### src/rtl/bus_rr_arbiter.sv
// bus_rr_arbiter: round-robin bus arbiter with per-tenure burst limit, BUS_ready watchdog and owner turnaround
module bus_rr_arbiter #(
  parameter int N_MASTERS = 8,
  parameter int OWN_W     = 3,
  parameter int MAX_BURST = 4,
  parameter int TIMEOUT   = 16
) (
  input  logic                 clk,
  input  logic                 clr,
  input  logic [N_MASTERS-1:0] DMA,
  input  logic                 BUS_req,
  input  logic                 BUS_ready,
  output logic [N_MASTERS-1:0] grant,
  output logic [OWN_W-1:0]     owner,
  output logic                 bus_busy,
  output logic                 bus_err
);
  localparam int BW = $clog2(MAX_BURST + 2);
  localparam int WW = $clog2(TIMEOUT + 1);
  typedef enum logic [1:0] {IDLE, OWN, XFER, RELEASE} state_t;
  state_t               state_q, state_d;
  logic [N_MASTERS-1:0] grant_q, grant_d;
  logic [OWN_W-1:0]     owner_q, owner_d, rr_ptr_q, rr_ptr_d, win;
  logic [BW-1:0]        burst_q, burst_d;
  logic [WW-1:0]        wd_q, wd_d;
  logic                 err_q, err_d, limit;
  // descending scan so the last hit is the first requester at or above rr_ptr
  always_comb begin
    int idx;
    win = '0;
    for (int i = N_MASTERS - 1; i >= 0; i--) begin
      idx = int'(rr_ptr_q) + i;
      idx = idx >= N_MASTERS ? idx - N_MASTERS : idx;
      if (DMA[idx[OWN_W-1:0]]) win = idx[OWN_W-1:0];
    end
  end
  assign limit = (MAX_BURST != 0) && (burst_q == BW'(MAX_BURST)) && |(DMA & ~grant_q);
  always_comb begin
    state_d  = state_q;
    grant_d  = grant_q;
    owner_d  = owner_q;
    rr_ptr_d = rr_ptr_q;
    burst_d  = burst_q;
    wd_d     = wd_q;
    err_d    = 1'b0;
    case (state_q)
      IDLE: if (|DMA) begin
        state_d = OWN;
        owner_d = win;
        grant_d = N_MASTERS'(1) << win;
      end
      OWN: if (BUS_req) begin
        state_d = XFER;
        wd_d    = '0;
      end else if (!DMA[owner_q] || limit) begin
        state_d = RELEASE;
        grant_d = '0;
      end
      XFER: if (BUS_ready) begin
        state_d = OWN;
        burst_d = burst_q >= BW'(MAX_BURST) ? burst_q : burst_q + 1'b1;
      end else if (wd_q == WW'(TIMEOUT - 1)) begin
        state_d = RELEASE;
        grant_d = '0;
        err_d   = 1'b1;
      end else begin
        wd_d = wd_q + 1'b1;
      end
      RELEASE: begin
        state_d  = IDLE;
        burst_d  = '0;
        rr_ptr_d = owner_q == OWN_W'(N_MASTERS - 1) ? '0 : owner_q + 1'b1;
      end
    endcase
  end
  always_ff @(posedge clk) begin
    if (clr) begin
      state_q  <= IDLE;
      grant_q  <= '0;
      owner_q  <= '0;
      rr_ptr_q <= '0;
      burst_q  <= '0;
      wd_q     <= '0;
      err_q    <= 1'b0;
    end else begin
      state_q  <= state_d;
      grant_q  <= grant_d;
      owner_q  <= owner_d;
      rr_ptr_q <= rr_ptr_d;
      burst_q  <= burst_d;
      wd_q     <= wd_d;
      err_q    <= err_d;
    end
  end
  assign grant    = grant_q;
  assign owner    = owner_q;
  assign bus_busy = (state_q == OWN) || (state_q == XFER);
  assign bus_err  = err_q;
endmodule

### config.mk
export PLATFORM = asap7
export DESIGN_NAME = bus_rr_arbiter
export DESIGN_NICKNAME = d
export VERILOG_FILES = /design/src/rtl/bus_rr_arbiter.sv
export SDC_FILE = /design/constraint.sdc
export NUM_CORES = 1
export LEC_CHECK = 0
export ABC_AREA = 1
export BUFFER_PORTS_ARGS = -buffer_cell BUFx2_ASAP7_75t_R
export CORE_MARGIN = 1
export CORE_UTILIZATION = 57
export CORNER = BC
export DETAILED_ROUTE_END_ITERATION = 10
export PLACE_DENSITY = 0.78
export SLEW_MARGIN = 20
export SYNTH_ARGS = -nofsm -noshare
export SYNTH_HDL_FRONTEND = slang
export SYNTH_SLANG_ARGS = --single-unit
### constraint.sdc
# times in ps, capacitances in fF
create_clock -name clk -period 571 [get_ports clk]
set_input_delay 28.55 -clock clk [delete_from_list [all_inputs] [get_ports clk]]
set_output_delay 28.55 -clock clk [all_outputs]
set_load 10 [all_outputs]
==> results.yml <==
die:
  die_w_um: 10.1
  rows: 29
  start_util_pct: 59.4
  dieHeight_um: 10.1
  fp.dieArea_um2: 103
  io_pins: 25
  core_area_um2: 63.4
setup_path:
  cpMaxStageDelayCell: "DFFHQNx1"
  reg2reg_from: "rr_ptr_q[0]$_SDFFE_PP0P_"
  arrival_ps: 402
  path_common_cell: "AOI21x1"
  ff2ff_path_depth: 14
  critical_path_class: "reg -> reg"
  end_kind: "flop"
  crit_path_max_incr_delay_ps: 122
  rrSetupSlack_ps: 199
  r2r-end: "grant[2]$_SDFFE_PP0P_"
  path_cells: "INVx2 -> NAND2x1 -> NAND2x1 -> NAND2x1 -> AOI21x1 -> INVx1 -> NAND2x1 -> AOI21x1 -> INVx2 -> AOI21x1 -> OAI21x1 -> AOI21x1 -> NAND3x1 -> AOI21x1"
  critPathLaunchType: "flop"
  path_max_fanout: 27
  cp_data_required_time_ps: 601
global_route:
  gr-total-overflow: 0
  grt_pass1_vias: 2509
  grt_max_degree: 28
  grt_pass1_wl_mm: 1.17
  grt_usage_pct: 8.92
hold_path:
  hold_path_depth: 2
  hold_end: "grant[2]$_SDFFE_PP0P_"
  hold_start: "clr"
  holdCritPathClass: "in -> reg"
detailed_routing:
  via_count: 2803
  antenna_left: 0
  wirelength_um: 692
  wl_m2_um: 287
  drt_iter0_drc: 63
  routed-wl-m3_um: 329
  dr.pass1.iters: 3
  m4_length_um: 63
  avgViaCountPerCell: 6.64
  wl_per_cell_um: 1.64
  drc_errors: 0
pwr:
  p_leak_nw: 24.9
  power_switching_mw: 0.128
  vdd_drop_max_mv: 2.12
  combPwrFrac_pct: 53.0
  p_int_mw: 0.156
  switching_share_pct: 45.0
  pwr-share-clk_pct: 18.6
  p_seq_share_pct: 28.4
  p_per_area_nw_per_um2: 7000
clock_network:
  cts_post_setup_buffers_inserted: 0
  hold_buffers: 0
  path_clk_slew_ps: 37
  clock-sinks: 25
  clockBufferDepth: 2
  cts_tree: "built"
  insertion_delay_ps: 40
  clock-root-buffer: "BUFx2"
  h-tree-depth: 1
  cts_made_buffers: 3
  ctsResizeCount: 0
timing:
  fmax_mhz: 2690
  hold_viol: 0
  holdWs_ps: 4.94
  rsz0062_at_grt: "false"
  worst_pin_slew_ps: 196
  fin_tns_setup_ps: 0
  setup_violations: 0
  min_period_ps: 372
  max_slew_margin_pct: 38.7
  period_share_pct: 65.1
  finalMaxSlewViolations: 0
  clock_skew_ps: 5.08
final_layout:
  antenna_cells: 0
  n_fill_cell: 379
  layout_common_cells: "57 x INVx1, 52 x NAND2x1, 35 x AOI21x1, 31 x NOR2x1, 28 x OAI21x1"
  drive_gt1_share_pct: 23.6
  final_common_cell: "INVx1"
  nNetsFinal: 377
  areaGrowthSynthToFinish_pct: 7.77
synthesis:
  ys_async_sr_fraction_pct: 0
  yosysWarnings: 1
  ys_seq_area_share_pct: 19.3
  syn_inst: 347
  synth_cell_types: 34
  synth_area_um2: 37.7
  yosys_register_bits: 25
  synth.avg_cell_area_um2: 0.109
  syn_nets: 359
  ys.flop_type: "DFFHQNx1"
placement:
  dp_hpwl_um: 583
  gp_congestion: 0.561
  numPortBuffers: 24
status:
  status: "finished, final reports clean"
run:
  maxCapViolCount: 0
## power by group through the flow
stage / Sequential (mW) / Clock (mW) / Combinational, mW
2_1_floorplan: 0.0782 / 0 / 0.141
3_3_place_gp: 0.0832 / 0 / 0.150
3_5_place_dp: 0.0833 / 0 / 0.151
4_1_cts: 0.0807 / 0.0537 / 0.151
5_1_grt: 0.0812 / 0.0556 / 0.157
6_report: 0.0808 / 0.0530 / 0.151
## synthesized netlist by cell type, types with 6 or more instances
master,number,area (µm²)
NAND3x1,10,1.60
NAND2x2,6,0.875
AOI21x1,35,4.08
INVx1,57,2.49
AND3x1,10,0.875
AO21x1,18,1.57
OA21x2,11,1.12
AND2x2,12,1.05
DFFHQNx1,25,7.29
OA211x2,6,0.700
INVx2,6,0.350
NAND2x1,52,4.55
NOR2x1,31,2.71
OAI21x1,28,3.27
## worst max-delay path: cells and delay by family, from the launching register on
| family | cells | cell delay (ps) |
|---|---|---|
| buffers and inverters | 3 | 71 |
| and+or+nand+nor | 5 | 77 |
| DFF | 1 | 122 |
| AOI/OAI and AO/OA | 6 | 87 |
## kinds of logic (layout without fill, tap and decap cells)
| kind of cell | count (synthesis) | after routing | share of synthesized area [%] |
|---|---|---|---|
| AOI/OAI and AO/OA | 106 | 106 | 31.3 |
| xor gates and xnor gates | 6 | 6 | 2.55 |
| buffers and inverters | 76 | 93 | 11.3 |
| DFF | 25 | 25 | 19.3 |
| and+or+nand+nor | 134 | 134 | 35.5 |
## state kept, by name, indices dropped and copies added (netlist names)
signal	cells
grant	8
burst_q	3
bus_err	1
owner	3
state_q	2
rr_ptr_q	3
wd_q	5
## metal layers
layer	part of all wire, %	global-route usage, %	up-vias
M1	-	-	1151
M2	41	21.8	1506
M3	48	17.7	134
M4	9.1	1.74	12
M5	1.7	1.78	0
M6	0	0	0
M7	0	0	-
## final cells by class
| type | instances | area [µm²] | area share (%) |
|---|---|---|---|
| multi-input combinational | 246 | 26.2 | 64.4 |
| sequential | 25 | 7.29 | 17.9 |
| inverter | 65 | 3.08 | 7.57 |
| timing repair buffer | 24 | 1.75 | 4.31 |
| tap | 58 | 1.69 | 4.16 |
| clock buffer | 4 | 0.656 | 1.61 |
## metrics by stage
step / util (%) / worst slack [ps] / total power, mW / cells / instance area (µm²)
floorplan: - / 312 / 0.219 / 347 / 37.7
global placement: 63.0 / 200 / 0.233 / 418 / 40.0
detailed placement: 63.0 / 197 / 0.234 / 418 / 40.0
CTS: 64.1 / 200 / 0.285 / 422 / 40.6
global route: 64.1 / 184 / 0.294 / 422 / 40.6
finish: 64.1 / 199 / 0.284 / 422 / 40.6
## worst max-delay path by stage
stage                                        start                    end  slack, ps  depth (start not counted)
after CTS                 rr_ptr_q[0]$_SDFFE_PP0P_  grant[2]$_SDFFE_PP0P_        200                         14
final                     rr_ptr_q[0]$_SDFFE_PP0P_  grant[2]$_SDFFE_PP0P_        199                         14
after global placement    rr_ptr_q[0]$_SDFFE_PP0P_  grant[3]$_SDFFE_PP0P_        200                         12
after global routing      rr_ptr_q[0]$_SDFFE_PP0P_  grant[2]$_SDFFE_PP0P_        184                         11
after floorplan           rr_ptr_q[0]$_SDFFE_PP0P_  owner[1]$_SDFFE_PP0P_        312                         12
after detailed placement  rr_ptr_q[0]$_SDFFE_PP0P_  grant[3]$_SDFFE_PP0P_        197                         12
(Power assumes the default switching activity.)
